File: src/rtl/cdma_pkg.sv
// Shared Gold-code definitions for the CDMA spreader/despreader pair.
// Holds the LFSR tap masks, the seed width, FSM states and the generator step helpers.
package cdma_pkg;

  localparam int SEED_W = 5;

  localparam logic [SEED_W-1:0] TAPS_A = 5'b11110;
  localparam logic [SEED_W-1:0] TAPS_B = 5'b10010;

  typedef enum logic [1:0] {
    IDLE   = 2'd0,
    SEARCH = 2'd1,
    TRACK  = 2'd2
  } state_e;

  // Left shift with the masked parity of the old state entering at the LSB.
  function automatic logic [SEED_W-1:0] lfsr_step(input logic [SEED_W-1:0] s,
                                                  input logic [SEED_W-1:0] taps);
    return {s[SEED_W-2:0], ^(s & taps)};
  endfunction

  function automatic logic gold_chip(input logic [SEED_W-1:0] a,
                                     input logic [SEED_W-1:0] b);
    return a[SEED_W-1] ^ b[SEED_W-1];
  endfunction

endpackage

File: src/rtl/cdma_despreader_if.sv
// Chip-stream, control and recovered-data signals of the despreader.
// slave is the despreader side; master is the chip source and bit consumer.
interface cdma_despreader_if;

  logic                        chip_i;
  logic                        chip_valid_i;
  logic [cdma_pkg::SEED_W-1:0] seed_i;
  logic                        load_i;
  logic                        bit_o;
  logic                        bit_valid_o;
  logic                        locked_o;
  logic                        gold_o;
  logic                        seed_err_o;
  cdma_pkg::state_e            state_o;
  logic [4:0]                  slip_cnt_o;

  modport slave (
    input  chip_i, chip_valid_i, seed_i, load_i,
    output bit_o, bit_valid_o, locked_o, gold_o, seed_err_o, state_o, slip_cnt_o
  );

  modport master (
    output chip_i, chip_valid_i, seed_i, load_i,
    input  bit_o, bit_valid_o, locked_o, gold_o, seed_err_o, state_o, slip_cnt_o
  );

endinterface

File: src/rtl/cdma_despreader_gold_gen.sv
// Two-LFSR Gold chip generator; gold_o is combinational from the current state and
// reflects the chip for the next advance. Load has priority over advance.
module gold_gen
  import cdma_pkg::*;
(
  input  logic              clk_i,
  input  logic              rst_i,
  input  logic              load_i,
  input  logic [SEED_W-1:0] seed_i,
  input  logic              advance_i,
  output logic              gold_o
);

  logic [SEED_W-1:0] a_q, a_d;
  logic [SEED_W-1:0] b_q, b_d;

  always_comb begin
    a_d = a_q;
    b_d = b_q;
    if (load_i) begin
      a_d = seed_i;
      b_d = seed_i;
    end else if (advance_i) begin
      a_d = lfsr_step(a_q, TAPS_A);
      b_d = lfsr_step(b_q, TAPS_B);
    end
  end

  always_ff @(posedge clk_i) begin
    if (rst_i) begin
      a_q <= '0;
      b_q <= '0;
    end else begin
      a_q <= a_d;
      b_q <= b_d;
    end
  end

  assign gold_o = gold_chip(a_q, b_q);

endmodule

File: src/rtl/cdma_despreader.sv
// Gold-code despreader: correlates PERIOD-chip windows, recovers one bit per window and
// slips code phase until locked. Bit strobe is registered, one cycle after the last chip.
module cdma_despreader
  import cdma_pkg::*;
#(
  parameter int PERIOD      = 31,
  parameter int LOCK_THRESH = 28,
  parameter int MAX_MISS    = 2
) (
  input  logic               clk_i,
  input  logic               rst_i,
  cdma_despreader_if.slave   io
);

  localparam logic [4:0] LAST_CHIP = 5'(PERIOD - 1);
  localparam logic [4:0] THR_ZERO  = 5'(LOCK_THRESH);
  localparam logic [4:0] THR_ONE   = 5'(PERIOD - LOCK_THRESH);
  localparam logic [2:0] MISS_LIM  = 3'(MAX_MISS);

  state_e     state_q, state_d;
  logic [4:0] chip_cnt_q, chip_cnt_d;
  logic [4:0] agree_cnt_q, agree_cnt_d;
  logic [4:0] slip_cnt_q, slip_cnt_d;
  logic [2:0] miss_cnt_q, miss_cnt_d;
  logic       slip_arm_q, slip_arm_d;
  logic       bit_q, bit_d;
  logic       bit_vld_q, bit_vld_d;
  logic       seed_err_q, seed_err_d;

  logic       gold;
  logic       accept;
  logic       count_chip;
  logic       win_end;
  logic       dec_zero;
  logic       dec_one;
  logic [4:0] agree_nxt;

  gold_gen u_gold_gen (
    .clk_i     (clk_i),
    .rst_i     (rst_i),
    .load_i    (io.load_i),
    .seed_i    (io.seed_i),
    .advance_i (count_chip),
    .gold_o    (gold)
  );

  // A slipped chip is accepted but neither counted nor used to advance the generator.
  always_comb begin
    accept     = io.chip_valid_i && !io.load_i && (state_q != IDLE);
    count_chip = accept && !slip_arm_q;
    agree_nxt  = agree_cnt_q + {4'd0, ~(io.chip_i ^ gold)};
    win_end    = count_chip && (chip_cnt_q == LAST_CHIP);
    dec_zero   = agree_nxt >= THR_ZERO;
    dec_one    = agree_nxt <= THR_ONE;
  end

  always_comb begin
    state_d     = state_q;
    chip_cnt_d  = chip_cnt_q;
    agree_cnt_d = agree_cnt_q;
    slip_cnt_d  = slip_cnt_q;
    miss_cnt_d  = miss_cnt_q;
    slip_arm_d  = slip_arm_q;
    bit_d       = bit_q;
    bit_vld_d   = 1'b0;
    seed_err_d  = seed_err_q;

    if (io.load_i) begin
      chip_cnt_d  = '0;
      agree_cnt_d = '0;
      slip_cnt_d  = '0;
      miss_cnt_d  = '0;
      slip_arm_d  = 1'b0;
      seed_err_d  = (io.seed_i == '0);
      state_d     = (io.seed_i == '0) ? IDLE : SEARCH;
    end else if (accept && slip_arm_q) begin
      slip_arm_d = 1'b0;
    end else if (count_chip && !win_end) begin
      chip_cnt_d  = chip_cnt_q + 5'd1;
      agree_cnt_d = agree_nxt;
    end else if (win_end) begin
      chip_cnt_d  = '0;
      agree_cnt_d = '0;
      if (dec_zero || dec_one) begin
        bit_vld_d  = 1'b1;
        bit_d      = !dec_zero;
        miss_cnt_d = '0;
        state_d    = TRACK;
      end else if (state_q == SEARCH) begin
        slip_arm_d = 1'b1;
        slip_cnt_d = (slip_cnt_q == LAST_CHIP) ? 5'd0 : slip_cnt_q + 5'd1;
      end else if (miss_cnt_q + 3'd1 == MISS_LIM) begin
        // Lock lost: restart acquisition from the current phase with fresh counters.
        miss_cnt_d = '0;
        slip_cnt_d = '0;
        state_d    = SEARCH;
      end else begin
        miss_cnt_d = miss_cnt_q + 3'd1;
      end
    end
  end

  always_ff @(posedge clk_i) begin
    if (rst_i) begin
      state_q     <= IDLE;
      chip_cnt_q  <= '0;
      agree_cnt_q <= '0;
      slip_cnt_q  <= '0;
      miss_cnt_q  <= '0;
      slip_arm_q  <= 1'b0;
      bit_q       <= 1'b0;
      bit_vld_q   <= 1'b0;
      seed_err_q  <= 1'b0;
    end else begin
      state_q     <= state_d;
      chip_cnt_q  <= chip_cnt_d;
      agree_cnt_q <= agree_cnt_d;
      slip_cnt_q  <= slip_cnt_d;
      miss_cnt_q  <= miss_cnt_d;
      slip_arm_q  <= slip_arm_d;
      bit_q       <= bit_d;
      bit_vld_q   <= bit_vld_d;
      seed_err_q  <= seed_err_d;
    end
  end

  assign io.bit_o       = bit_q;
  assign io.bit_valid_o = bit_vld_q;
  assign io.locked_o    = (state_q == TRACK);
  assign io.gold_o      = gold;
  assign io.seed_err_o  = seed_err_q;
  assign io.state_o     = state_q;
  assign io.slip_cnt_o  = slip_cnt_q;

endmodule
File: src/flat_wrapper.sv
// flat-port wrapper written by rule: the top's interface ports become plain ports
module cdma_despreader_flat import cdma_pkg::*;
#(
  parameter int PERIOD      = 31,
  parameter int LOCK_THRESH = 28,
  parameter int MAX_MISS    = 2
)
  (clk_i, rst_i, io_chip_i, io_chip_valid_i, io_seed_i, io_load_i, io_bit_o, io_bit_valid_o, io_locked_o, io_gold_o, io_seed_err_o, io_state_o, io_slip_cnt_o);
  cdma_despreader_if io_i ();
  input  logic clk_i;
  input  logic rst_i;
  input wire logic [$bits(io_i.chip_i)-1:0] io_chip_i;
  input wire logic [$bits(io_i.chip_valid_i)-1:0] io_chip_valid_i;
  input wire logic [$bits(io_i.seed_i)-1:0] io_seed_i;
  input wire logic [$bits(io_i.load_i)-1:0] io_load_i;
  output wire logic [$bits(io_i.bit_o)-1:0] io_bit_o;
  output wire logic [$bits(io_i.bit_valid_o)-1:0] io_bit_valid_o;
  output wire logic [$bits(io_i.locked_o)-1:0] io_locked_o;
  output wire logic [$bits(io_i.gold_o)-1:0] io_gold_o;
  output wire logic [$bits(io_i.seed_err_o)-1:0] io_seed_err_o;
  output wire logic [$bits(io_i.state_o)-1:0] io_state_o;
  output wire logic [$bits(io_i.slip_cnt_o)-1:0] io_slip_cnt_o;
  assign io_i.chip_i = io_chip_i;
  assign io_i.chip_valid_i = io_chip_valid_i;
  assign io_i.seed_i = io_seed_i;
  assign io_i.load_i = io_load_i;
  assign io_bit_o = io_i.bit_o;
  assign io_bit_valid_o = io_i.bit_valid_o;
  assign io_locked_o = io_i.locked_o;
  assign io_gold_o = io_i.gold_o;
  assign io_seed_err_o = io_i.seed_err_o;
  assign io_state_o = io_i.state_o;
  assign io_slip_cnt_o = io_i.slip_cnt_o;
  cdma_despreader #(.PERIOD(PERIOD), .LOCK_THRESH(LOCK_THRESH), .MAX_MISS(MAX_MISS)) u_core (.clk_i(clk_i), .rst_i(rst_i), .io(io_i));
endmodule
File: config.mk
export PLATFORM = ihp-sg13g2
export DESIGN_NAME = cdma_despreader_flat
export DESIGN_NICKNAME = d
export VERILOG_FILES = /design/src/rtl/cdma_pkg.sv /design/src/rtl/cdma_despreader_if.sv /design/src/rtl/cdma_despreader_gold_gen.sv /design/src/rtl/cdma_despreader.sv /design/src/flat_wrapper.sv
export SDC_FILE = /design/constraint.sdc
export NUM_CORES = 1
export LEC_CHECK = 0
export BUFFER_PORTS_ARGS = -buffer_cell sg13g2_buf_1
export CAP_MARGIN = 15
export CORE_ASPECT_RATIO = 0.9
export CORE_MARGIN = 30
export CORE_UTILIZATION = 45
export CTS_BUF_LIST = sg13g2_buf_4
export DETAILED_ROUTE_END_ITERATION = 10
export GPL_ROUTABILITY_DRIVEN = 1
export PLACE_DENSITY_LB_ADDON = 0.12
export SLEW_MARGIN = 5
export SYNTH_ARGS = -nofsm -noshare
export SYNTH_HDL_FRONTEND = slang
export SYNTH_HIERARCHICAL = 1
export SYNTH_SLANG_ARGS = --single-unit
File: constraint.sdc
create_clock -name clk_i -period 1.6 [get_ports clk_i]
set_input_delay 0.16 -clock clk_i [delete_from_list [all_inputs] [get_ports clk_i]]
set_output_delay 0.16 -clock clk_i [all_outputs]
set_load 0.1 [all_outputs]
[Yosys cells after proc, flatten, opt, wreduce, memory -nomap -nowiden]
Cells that the tools add are included.
Word-level totals
  bits in registers: 34
  input bits: 10
  output and inout port bits: 12
  logic and storage cells: 85
Operators by class
  $add $sub $neg: 4
  order comparisons: 2
  eq/ne operators: 9
  multiplexer cells: 22
  bitwise logic cells: 8
  reduce and logical (&&, ||, !) cells: 29
Operators by type and width (number)
  $mux W5: 10
  $reduce_and A5 Y1: 3
  $mux W2: 7
  $add A5 B1 Y5 const B: 2
  $eq A5 B5 Y1 const B: 2
  $reduce_bool A2 Y1: 5
  $reduce_xor A5 Y1: 2
  $mux W3: 3
  $reduce_and A4 Y1: 2
  $logic_and A1 B1 Y1: 6
  $not A1 Y1: 6
  $add A5 B1 Y5: 1
  $ge A5 B5 Y1 const B: 1
  $le A5 B2 Y1 const B: 1
  $logic_not A5 Y1: 1
  $reduce_or A5 Y1: 1
  $logic_not A1 Y1: 4
  $ne A2 B2 Y1 const B: 2
  $add A3 B1 Y3 const B: 1
  $eq A3 B2 Y1 const B: 1
  $ne A3 B2 Y1 const B: 1
  $reduce_bool A3 Y1: 1
  $reduce_or A3 Y1: 1
  $eq A2 B1 Y1 const B: 1
  7 further kinds: 9

[Depth between registers and ports, before layout]
Gate-level depths: netlist of run 1.
  depth in word-level cells: 11
  depth in mapped cells: 8

[Cells and area by module]
Netlist of run 1, hierarchy kept.
Modules (own cells, without submodules)
  cdma_despreader: times used 1, cells an instance 182, area an instance 2643.4 sq um, seq. area each 1175.7 sq um
  gold_gen: times used 1, cells an instance 61, area an instance 1108.6 sq um, seq. area each 489.9 sq um

[Least setup slack after synthesis of run 1]
No wires, ideal clock.
  path type: flip-flop to flip-flop
  start: register u_core.u_gold_gen.b_q[4]
  end: register u_core.slip_arm_q
  library setup time: 118 ps
  arrival: 1969 ps
  slack: -487 ps
  cell stages (with the launch flop): 8
  path buffers: 1
  cells stage by stage: dfrbpq_1 -> xor2_1 -> xnor2_1 -> a21oi_1 -> or3_2 -> buf_2 -> o21ai_1 -> and2_1
On the way
  cells in the longest elaborated chain, start to end: 8
  elaborated cells on any way between the ends: 9
RTL lines
  start, declared: line cdma_despreader_gold_gen.sv:15  | logic [SEED_W-1:0] b_q, b_d;
  start signal, assigned: line cdma_despreader_gold_gen.sv:32  | b_q <= '0;
  start signal, assigned: line cdma_despreader_gold_gen.sv:35  | b_q <= b_d;
  $xor A1 B1 Y1 (*): line cdma_pkg.sv:24  | return a[SEED_W-1] ^ b[SEED_W-1];
  net io_gold_o: line flat_wrapper.sv:19  | output wire logic [$bits(io_i.gold_o)-1:0] io_gold_o;
  $xor A1 B1 Y1 (*): line cdma_despreader.sv:51  | agree_nxt = agree_cnt_q + {4'd0, ~(io.chip_i ^ gold)};
  $not A1 Y1 (*): line cdma_despreader.sv:51
  $add A5 B1 Y5 (*): line cdma_despreader.sv:51
  $ge A5 B5 Y1 / $le A5 B2 Y1 (equally long branches): line cdma_despreader.sv:53, cdma_despreader.sv:54
  $logic_or A1 B1 Y1 (*): line cdma_despreader.sv:84  | if (dec_zero || dec_one) begin
  $not A1 Y1 (no source line) (*)
  $reduce_and A4 Y1 (no source line) (*)
  end signal, assigned: line cdma_despreader.sv:120  | slip_arm_q <= slip_arm_d;
  end, declared: line cdma_despreader.sv:25  | logic slip_arm_q, slip_arm_d;
The timed path passes the listed nets; every way through them passes the cells marked *.
A chain may end at the register's enable or synchronous reset.

[Final worst setup path of run 1]
  start: register u_core.u_gold_gen.b_q[4]
  end: register u_core.miss_cnt_q[2]
On the way
  cells in the longest elaborated chain, start to end: 8
  elaborated cells on any way between the ends: 10
RTL lines
  $xor A1 B1 Y1 (*): line cdma_pkg.sv:24
  $xor A1 B1 Y1 (*): line cdma_despreader.sv:51
  $not A1 Y1 (*): line cdma_despreader.sv:51
  $add A5 B1 Y5 (*): line cdma_despreader.sv:51
  $ge A5 B5 Y1 / $le A5 B2 Y1 (equally long branches): line cdma_despreader.sv:53, cdma_despreader.sv:54
  $logic_or A1 B1 Y1 (*): line cdma_despreader.sv:84
  $ne A2 B1 Y1 (no source line)
  $reduce_and A4 Y1 (no source line)
  end signal, assigned: line cdma_despreader.sv:119  | miss_cnt_q <= miss_cnt_d;
  end, declared: line cdma_despreader.sv:24  | logic [2:0] miss_cnt_q, miss_cnt_d;
Every way passes the cells marked *; elsewhere a longest branch is shown, timed or not.

==> impl_results.md, run 1 <==
* Routed via count at between 1,500 and 2,000
* Via density at around 5.7
* CP Class: register to register
* VDD IR max at between 0.002 and 0.003 V
* Hold path startpoint: io_seed_i[0]
* # Post-CTS Setup Buffers at 0
* Cts hold-fix bufs at 0
* # setup viols final at 0
* Setup crit end kind: register
* Status: complete, no violations
* # diodes at 0
* Ys Warns at 5
* CTS clk-pin slew, worst paths at around 0.050 ns
* Critical-path cell list: xor2_1, xnor2_1, a21oi_2, nor3_2, buf_1, a21oi_1, nor3_1
* Yosys top cell area share at 0.4439
* Total gr overflow at 0
* Wirelength per Cell at between 20 and 25 microns
* Post-cts sizing count at 0
* Clock Skews at around 0.008 ns
* Crit share post-route at 0.8941
* Flop pwr share at 0.674
* Buffers added on ports at 21
* Max-cap violation count at 0
* Syn Inst Count at 243
* RSZ-0062 raised after global routing: no
* Biggest area consumer among synthesized cells: dfrbpq_1
* Syn Area/Cell at roughly 15 sq um
* Row cnt at 22
* Netlist Area Pre-Place at between 0.003 and 0.004 sq mm
* Worst-skew pair later-pin latency at 0.23 ns
* P_sw at approximately 0.31 mW
* Slowest cell on the critical path: xnor2_1
* CTS Buf Count at 9
* Reg2reg start: u_core/u_gold_gen/b_q[4]
* Crit Path Max Fanout at 8
* CTS tree: done
* Net count, final at approximately 320
* Fmax at ~700 MHz
* Placer Congestion at between 0.4 and 0.5
* First DRT Iteration DRCs at around 110
* Max incr delay on CP at approximately 0.23 ns
* Worst setup SP type: register
* CP Launch Point: u_core/u_gold_gen/b_q[4]
* Final hold vios at 0
* Vias in the first global route at approximately 1,800
* Finished Cell Area at around 0.0043 sq mm
* Seq/Total Area, Yosys at 0.4439
* Initial antenna violation count at 0
* Register area at roughly 0.0017 sq mm
* P_int at 1.434 mW
* Slew headroom at 0.8268
* Die Y-Extent at between 100 and 150 microns
* Post-DP HPWL at ~5 mm
* DR pass1 iterations at 4
* Die width at around 160 microns
* WP data required at between 1.5 and 2 ns
* Clock Power Share at 0.253
* Final min period at roughly 1.4 ns
* LEAKAGE at between 200 and 250 nW
* Slew @ Worst Pin at between 0.4 and 0.5 ns
* Main synth FF type: dfrbpq_1
* Crit path arrival time at ~1.5 ns
* Global-route wire length before repair at approximately 11 mm
* Core region area at approximately 0.008 sq mm
* Full die area at 0.02291 sq mm
* Max-fanout violation count at 0
* All-Layer GR Usage at 0.04164
* Combinational share of power at 0.073
* Antenna viol nets, final at 0
* Ports at 22
* # fillers at 492
* CTS sink cnt at 34
* Commonest cells after routing, fill and taps aside: buf_1, tiehi, dfrbpq_1
* Root Buffer: buf_4
* Layout Area Growth over Synthesis at 14.65%
* CTS Buffer Depth at 2
* H-tree Lvls at 3
* Hold crit path type: primary input to register
* DR DRC count at 0
* Initial Util at 0.4700
* Layout cell share with drive strength beyond 1 at 0.08150
* Total wire length at 6.767 mm
* # Taps at 0
* Sw frac at 0.1799
* Unique masters post-synth at 36
* Total power at 1.750 mW
* Commonest non-fill, non-tap cell in the layout: buf_1
* Register bit total from synthesis at 34
* Synth area leaders: dfrbpq_1, a21oi_1, o21ai_1
* DP Area at 0.004133 sq mm
* PwrDens at between 400 and 500 mW/mm^2
* Multi-input combinational cell area at 0.001856 sq mm
* Count of pins over their slew limit at 0
* Largest net degree at the start of global routing at 9
-- registers in the layout, indices dropped and copies added (netlist names) --
| signal | flops |
|---|---|
| u_core/io.bit_valid_o | 1 |
| u_core/agree_cnt_q | 5 |
| u_core/io.seed_err_o | 1 |
| u_core/chip_cnt_q | 5 |
| u_core/io.state_o | 2 |
| u_core/io.slip_cnt_o | 5 |
| u_core/u_gold_gen/a_q | 5 |
| u_core/miss_cnt_q | 3 |
| u_core/u_gold_gen/b_q | 5 |
| u_core/slip_arm_q | 1 |
| u_core/io.bit_o | 1 |
-- layer usage --
| metal | GRT usage | wire length [microns] | vias up |
|---|---|---|---|
| Metal1 | - | - | 980 |
| Metal2 | 0.1031 | 3608 | 801 |
| Metal3 | 0.06704 | 3029 | 33 |
| Metal4 | 0 | 129 | 0 |
| Metal5 | 0 | 0 | - |
-- through the flow --
step	std cells	hold slack [ns]	TNS (ns)	setup slack (ns)	util
after detailed placement	303	0.2979	0	0.1977	0.5177
after CTS	319	0.1266	0	0.1763	0.5389
after floorplan	275	0.2127	-4.618	-0.3811	-
after global routing	319	0.1418	0	0.07355	0.5389
final	319	0.1330	0	0.1695	0.5389
after global placement	303	0.2967	0	0.2463	0.5177
-- cell usage after synthesis (all sizes together), types with 7 or more instances --
library cell / instances
inv: 14
nor2: 26
dfrbpq: 34
o21ai: 19
or2: 8
a21oi: 26
nor2b: 13
nand2: 11
nand4: 9
mux2: 8
nor3: 9
nand3: 7
and2: 8
buf: 11
-- power groups by stage --
stage / Clock (mW) / Sequential, mW / Combinational, mW
after floorplan: 0 / 1.20 / 0.0940
after global placement: 0 / 1.19 / 0.126
after detailed placement: 0 / 1.19 / 0.127
after CTS: 0.456 / 1.18 / 0.128
after global routing: 0.491 / 1.18 / 0.142
final: 0.443 / 1.18 / 0.127
-- area by class of cell --
class	count	area share
multi-input combinational	182	0.4315
sequential	34	0.3880
timing repair buffer	39	0.06579
tie	34	0.05736
clock buffer	9	0.03037
inverter	14	0.01814
clock inverter	7	0.008857
-- worst paths after layout --
kind                                                  to  slack [ns]  cells past startpoint
worst max-delay path                u_core/miss_cnt_q[2]        0.17                      7
worst min register to register      u_core/io.seed_err_o        0.31                      2
worst min-delay path            u_core/u_gold_gen/b_q[0]        0.13                      3
worst max register to register      u_core/miss_cnt_q[2]        0.17                      7
-- cells by family (layout without fill, tap and decap cells) --
kind of cell | Yosys count | after routing | synth area share
simple gates | 112 | 112 | 0.2863
compound gates | 54 | 54 | 0.1368
flops | 34 | 34 | 0.4439
buf+inv | 25 | 69 | 0.05948
xor+xnor | 8 | 8 | 0.03095
mux | 8 | 8 | 0.03869
other cells | 2 | 34 | 0.003869
-- worst max-delay path, delay by kind of cell, from the launching register on --
| family | cells | cell delay, ns |
|---|---|---|
| compound gates | 2 | 0.27 |
| xor+xnor | 2 | 0.40 |
| buf+inv | 1 | 0.20 |
| simple gates | 2 | 0.21 |
| flops | 1 | 0.21 |
Note: power is estimated with default switching activity, not from simulation.
==> run 2: changes to the inputs <==
Settings changed: ABC_AREA set to 1.
==> run 2 against run 1 <==
Final cell count is 0.63% lower. Final area down 3.3%. Global-route usage fell by 0.14 points. Sequential power hardly changed. Register-to-register slack worse by 0.13 ns. Combinational power shrank 15%. Clock power decreased by 3%. Synthesized cell count down 7.4%. Fmax down 8.2%. Via count decreased by 12%. Core utilization up 3.9 points. Sequential cell count did not move. Largest cell class is now flip-flops and latches.
==> impl_results.md, run 2 <==
* Root Buffer: buf_4
* Die Y-Extent at about 140 microns
* DR pass1 iterations at 4
* Syn Area/Cell at between 10 and 15 sq um
* Clock Skews at between 0.006 and 0.007 ns
* Setup TNS at 0 ns
* Worst setup SP type: register
* Setup crit end kind: register
* VDD IR max at around 0.0036 V
* DRT Metal2 WL at about 3.5 mm
* Reg-to-reg slack, setup at approximately 0.04 ns
* Initial Util at 0.4681
* Syn Inst Count at 225
* Row cnt at 21
* Crit path arrival time at roughly 1.7 ns
* Post-DP HPWL at 4.738 mm
* CTS Buf Count at 9
* CTS tree: done
* Crit Path Max Fanout at 6
* Commonest non-fill, non-tap cell in the layout: buf_1
* Wirelength per Cell at between 15 and 20 microns
* Via density at 5.038
* Die width at about 150 microns
* CTS Buffer Depth at 2
* Final min period at about 1.6 ns
* RSZ-0062 raised after global routing: yes
* Layout Area Growth over Synthesis at 23.36%
* # fillers at approximately 440
* DP Area at just under 0.004 sq mm
* Max-fanout violation count at 0
* H-tree Lvls at 3
* Total gr overflow at 0
* Netlist Area Pre-Place at approximately 0.0034 sq mm
* Count of pins over their slew limit at 0
* WP data required at 1.71 ns
* Initial antenna violation count at 0
* Vias in the first global route at between 1,500 and 2,000
* Seq/Total Area, Yosys at 0.4941
* # diodes at 0
* LEAKAGE at roughly 200 nW
* Reg2Reg Depth at 15
* Unique masters post-synth at 27
* All-Layer GR Usage at 0.04027
* Crit share post-route at 0.9743
* Max-cap violation count at 0
* Ys Warns at 5
* Global-route wire length before repair at approximately 9.7 mm
* Placer Congestion at about 0.48
* Layout cell share with drive strength beyond 1 at 0.1325
* # Taps at 0
* Worst Hold Path Cells at 2
* Main synth FF type: dfrbpq_1
* Full die area at between 0.02 and 0.025 sq mm
* Buffers added on ports at 21
* Net count, final at 322
* Biggest area consumer among synthesized cells: dfrbpq_1
* CP Class: register to register
* Cts hold-fix bufs at 0
* Core region area at between 0.007 and 0.008 sq mm
* Slew headroom at 0.8288
* Routed via count at around 1,600
* WL Metal4 at between 30 and 40 microns
* WL Metal3 at between 2 and 2.5 mm
* Commonest cells post-synth: dfrbpq_1, nand2_1, a21oi_1, inv_1, nor2_1
* Finished Cell Area at slightly above 0.004 sq mm
* First DRT Iteration DRCs at 36
* Status: complete, no violations
* Slew @ Worst Pin at approximately 0.43 ns
* Pre-CTS setup slack at 0.007230 ns
* Synth area leaders: dfrbpq_1, a21oi_1, nand2_1
* Largest net degree at the start of global routing at 9
* # setup viols final at 0
* Commonest cells after routing, fill and taps aside: buf_1, tiehi, inv_1
* Fmax at around 640 MHz
* Ports at 22
* Yosys top cell area share at 0.4941
* CTS clk-pin slew, worst paths at approximately 0.040 ns
* DR DRC count at 0
* Worst Setup Slack, final at 0.04109 ns
* Antenna viol nets, final at 0
* PwrDens at between 400 and 500 mW/mm^2
* Hold crit path type: primary input to register
* CTS sink cnt at 34
* Final hold vios at 0
* Worst-skew pair later-pin latency at ~0.22 ns
* Register bit total from synthesis at 34
* Total wire length at slightly above 6 mm
==> run 2: cell types whose count changed after synthesis, sizes merged, moves of 6 or more <==
cell	previous run	this run
nand3	7	14
inv	14	29
and2	8	1
nor2b	13	7
or2	8	0
buf	11	2
nor2	26	20
mux2	8	0
a221oi	1	7
o21ai	19	8
nand2	11	38
==> run 2: final timing paths <==
path | end | start
min reg2reg | u_core/io.bit_o | u_core/io.bit_o
max reg2reg | u_core/io.slip_cnt_o[1] | u_core/u_gold_gen/b_q[4]
min | u_core/u_gold_gen/b_q[4] | rst_i
max | u_core/io.slip_cnt_o[1] | u_core/u_gold_gen/b_q[4]
==> run 2: stage by stage <==
stage                     cells  hold slack (ns)  power, mW  utilization
after global placement      291           0.2869      1.293       0.5382
final                       317           0.1388      1.714       0.5775
after floorplan             257           0.2159      1.261            -
after detailed placement    291           0.2823      1.295       0.5382
after CTS                   310           0.1332      1.725       0.5654
after global routing        317           0.1424      1.780       0.5775
==> run 2: timing repair <==
item | CTS | global route
resized for setup | 1 | 8
setup endpoints to repair | 2 | 13
pin swaps | 5 | 9
setup buffers | 3 | 7
==> run 2: metal layers <==
| layer | global-route usage | part of all wire | vias up |
|---|---|---|---|
| Metal5 | 0 | 0 | - |
| Metal4 | 0 | 0.0061 | 0 |
| Metal3 | 0.06398 | 0.41 | 6 |
| Metal2 | 0.1022 | 0.58 | 662 |
| Metal1 | - | - | 929 |
==> run 2: where the power goes <==
part | total, mW | internal, mW | switching, mW
clock network | 0.430 | 0.219 | 0.211
logic | 0.108 | 0.0315 | 0.0764
registers | 1.18 | 1.17 | 0.00779
total | 1.71 | 1.42 | 0.295
==> run 2: layout make-up <==
type,instances,area (sq um),area share
clock inverters,7,38.10,0.009162
inverters,29,170.6,0.04101
multi-input cells,158,1564,0.3761
clock buffers,9,130.6,0.03141
repair buffers,46,339.3,0.08159
flip-flops and latches,34,1669,0.4014
tie cells,34,246.8,0.05934
==> run 2: critical path, stage by stage (launching register included) <==
cell,delay [ns]
dfrbpq_2,0.20
xor2_1,0.15
xnor2_1,0.15
nand3_1,0.16
nor2b_2,0.10
nand2_2,0.08
nand2_2,0.05
nand2_2,0.05
nand2_2,0.05
nand2_2,0.07
nor2b_2,0.15
inv_4,0.05
nor2b_2,0.08
nand2_2,0.06
nand2_2,0.03
nor2_2,0.03
==> run 2: cell families (layout without fill, tap and decap cells) <==
logic type | Yosys count | in the layout | share of synthesized area
XOR/XNOR | 12 | 12 | 0.05167
other | 2 | 34 | 0.004306
AND/OR/NAND/NOR | 99 | 99 | 0.2540
flip-flops | 34 | 34 | 0.4941
buffers and inverters | 31 | 91 | 0.05490
AO/OA/AOI/OAI | 47 | 47 | 0.1410
==> run 3: changes to the inputs <==
Settings changed: CORE_MARGIN 30 to 22.
==> run 3 against run 2 <==
Non-clock buffer count decreased by 3. Worst hold slack got worse by 0.0084 ns. Sequential cell count unchanged. Die area decreased by 21%. Global-route usage increased by 1.3 points. Clock skew decreased by 0.0018 ns. Final area increased by 0.13%.
==> impl_results.md, run 3 (synthesis results as in run 2) <==
* Status: complete, no violations
* Buffers added on ports at 21
* Final core utilization at 0.5782
* Hold EP: u_core/u_gold_gen/b_q[4]
* Slowest cell on the critical path: dfrbpq_2
* Post-DP HPWL at ~4.7 mm
* FF-to-FF End: u_core/io.slip_cnt_o[1]
* Total wire length at between 6 and 7 mm
* Routed via count at approximately 1,600
* Worst Hold Path Cells at 2
* Die width at 135.2 microns
* Layout Cells excl Fill at around 310
* Ports at 22
* Hold slack at approximately 0.13 ns
* Commonest cells after routing, fill and taps aside: buf_1, tiehi, inv_1, dfrbpq_1, nand2_1
* CP Class: register to register
* Hold crit path type: primary input to register
* Antenna viol nets, final at 0
* Placed insts at approximately 290
* Slew headroom at 0.8282
* Crit path arrival time at approximately 1.7 ns
* DR pass1 iterations at 4
* CTS Buffer Depth at 2
* Max-fanout violation count at 0
* Row cnt at 21
* RSZ-0062 raised after global routing: yes
* First DRT Iteration DRCs at 62
* Final min period at around 1.5 ns
* CTS clk-pin slew, worst paths at approximately 0.04 ns
* VDD IR max at 0.004161 V
* Global-route wire length before repair at 9.698 mm
* Largest net degree at the start of global routing at 9
* Crit share post-route at 0.9631
* Final hold vios at 0
* Worst setup SP type: register
* # diodes at 0
* Max incr delay on CP at about 0.19 ns
* Total power at 1.727 mW
* # Taps at 0
* Finished Cell Area at 0.004164 sq mm
* Slew @ Worst Pin at roughly 0.43 ns
* Core region area at around 0.007 sq mm
* All-Layer GR Usage at 0.05342
* Clock Skews at approximately 0.0046 ns
* Max-cap violation count at 0
* Full die area at 0.01705 sq mm
* Total gr overflow at 0
* CTS tree: done
* Hold path startpoint: rst_i
* PwrDens at 414.7 mW/mm^2
* Die Y-Extent at between 100 and 150 microns
* Placer Congestion at about 0.47
* Initial antenna violation count at 0
* Vias in the first global route at 1,630
* Crit Path Max Fanout at 6
* DR DRC count at 0
* Most used cell along the critical path: nand2_2
* Worst-skew pair later-pin latency at roughly 0.23 ns
* CTS sink cnt at 34
* Reg2Reg Depth at 13
* Critical-path cell list: xor2_1, xnor2_1, nand3_1, xnor2_1, nand3_1, buf_4, nand2_2, nor2b_2, inv_4, nor2b_2, nand2_2, nand2_2, nor2_2
* Commonest non-fill, non-tap cell in the layout: buf_1
* Reg-to-reg slack, setup at between 0.05 and 0.06 ns
* WP data required at ~1.7 ns
* Count of pins over their slew limit at 0
* Wirelength per Cell at approximately 20 microns
* Setup crit end kind: register
* # setup viols final at 0
* Initial Util at 0.4681
* Layout Area Growth over Synthesis at 23.52%
* Layout cell share with drive strength beyond 1 at 0.1433
* DP Area at ~0.0039 sq mm
* Root Buffer: buf_4
* H-tree Lvls at 3
* LEAKAGE at 196.1 nW
* Via density at 5.115
* Reg2reg start: u_core/u_gold_gen/b_q[4]
* Fmax at around 650 MHz
* CTS Buf Count at 9
* # fillers at roughly 440
* Net count, final at between 300 and 400
## run 3: cell count changes in the layout (fill, tap and decap cells not counted), sizes merged
cell	change
buf	-3
## run 3: critical path, delay by kind of cell, from the launching register on
| kind | cells | cell delay, ns |
|---|---|---|
| DFF | 1 | 0.19 |
| buffers and inverters | 2 | 0.16 |
| and+or+nand+nor | 8 | 0.63 |
| xor gates and xnor gates | 3 | 0.45 |
## run 3: how the worst max path moves through the flow
stage / start / endpoint / slack (ns) / depth (start not counted)
after detailed placement: u_core/u_gold_gen/a_q[4] / u_core/io.slip_cnt_o[0] / 0.005 / 10
after global placement: u_core/u_gold_gen/a_q[4] / u_core/io.slip_cnt_o[0] / 0.11 / 10
after CTS: u_core/u_gold_gen/a_q[4] / u_core/io.slip_cnt_o[1] / 0.002 / 13
after floorplan: u_core/u_gold_gen/a_q[4] / u_core/io.slip_cnt_o[1] / -0.54 / 15
after global routing: u_core/u_gold_gen/b_q[4] / u_core/miss_cnt_q[0] / -0.10 / 10
final: u_core/u_gold_gen/b_q[4] / u_core/io.slip_cnt_o[1] / 0.06 / 13
## run 3: power by group
| part | switching, mW | internal (mW) |
|---|---|---|
| combinational | 0.0780 | 0.0315 |
| sequential | 0.00795 | 1.17 |
| clock | 0.223 | 0.219 |
## run 3: per-layer routing
layer	GRT usage	wire length (microns)
Metal5	0	0
Metal4	0	25
Metal3	0.08016	2598
Metal2	0.1409	3586
## run 3: stage by stage
step                setup TNS (ns)  setup slack [ns]
floorplan                   -6.266           -0.5364
global placement                 0            0.1070
detailed placement               0          0.005138
CTS                              0          0.001819
global route               -0.8052           -0.1006
finish                           0           0.05909
## run 3: area by class of cell
class | count | area, sq um | share of cell area
flip-flops and latches | 34 | 1669 | 0.4009
multi-input cells | 158 | 1569 | 0.3769
repair buffers | 43 | 337.5 | 0.08105
tie cells | 34 | 246.8 | 0.05926
inverters | 29 | 172.4 | 0.04139
clock buffers | 9 | 130.6 | 0.03137
clock inverters | 7 | 38.10 | 0.009150
## run 3: timing repair
item / in CTS / in global routing
gates resized for setup: 0 / 13
pin swaps: 2 / 9
setup endpoints to repair: 1 / 13
setup buffers: 1 / 7
hold buffers: 0 / 0
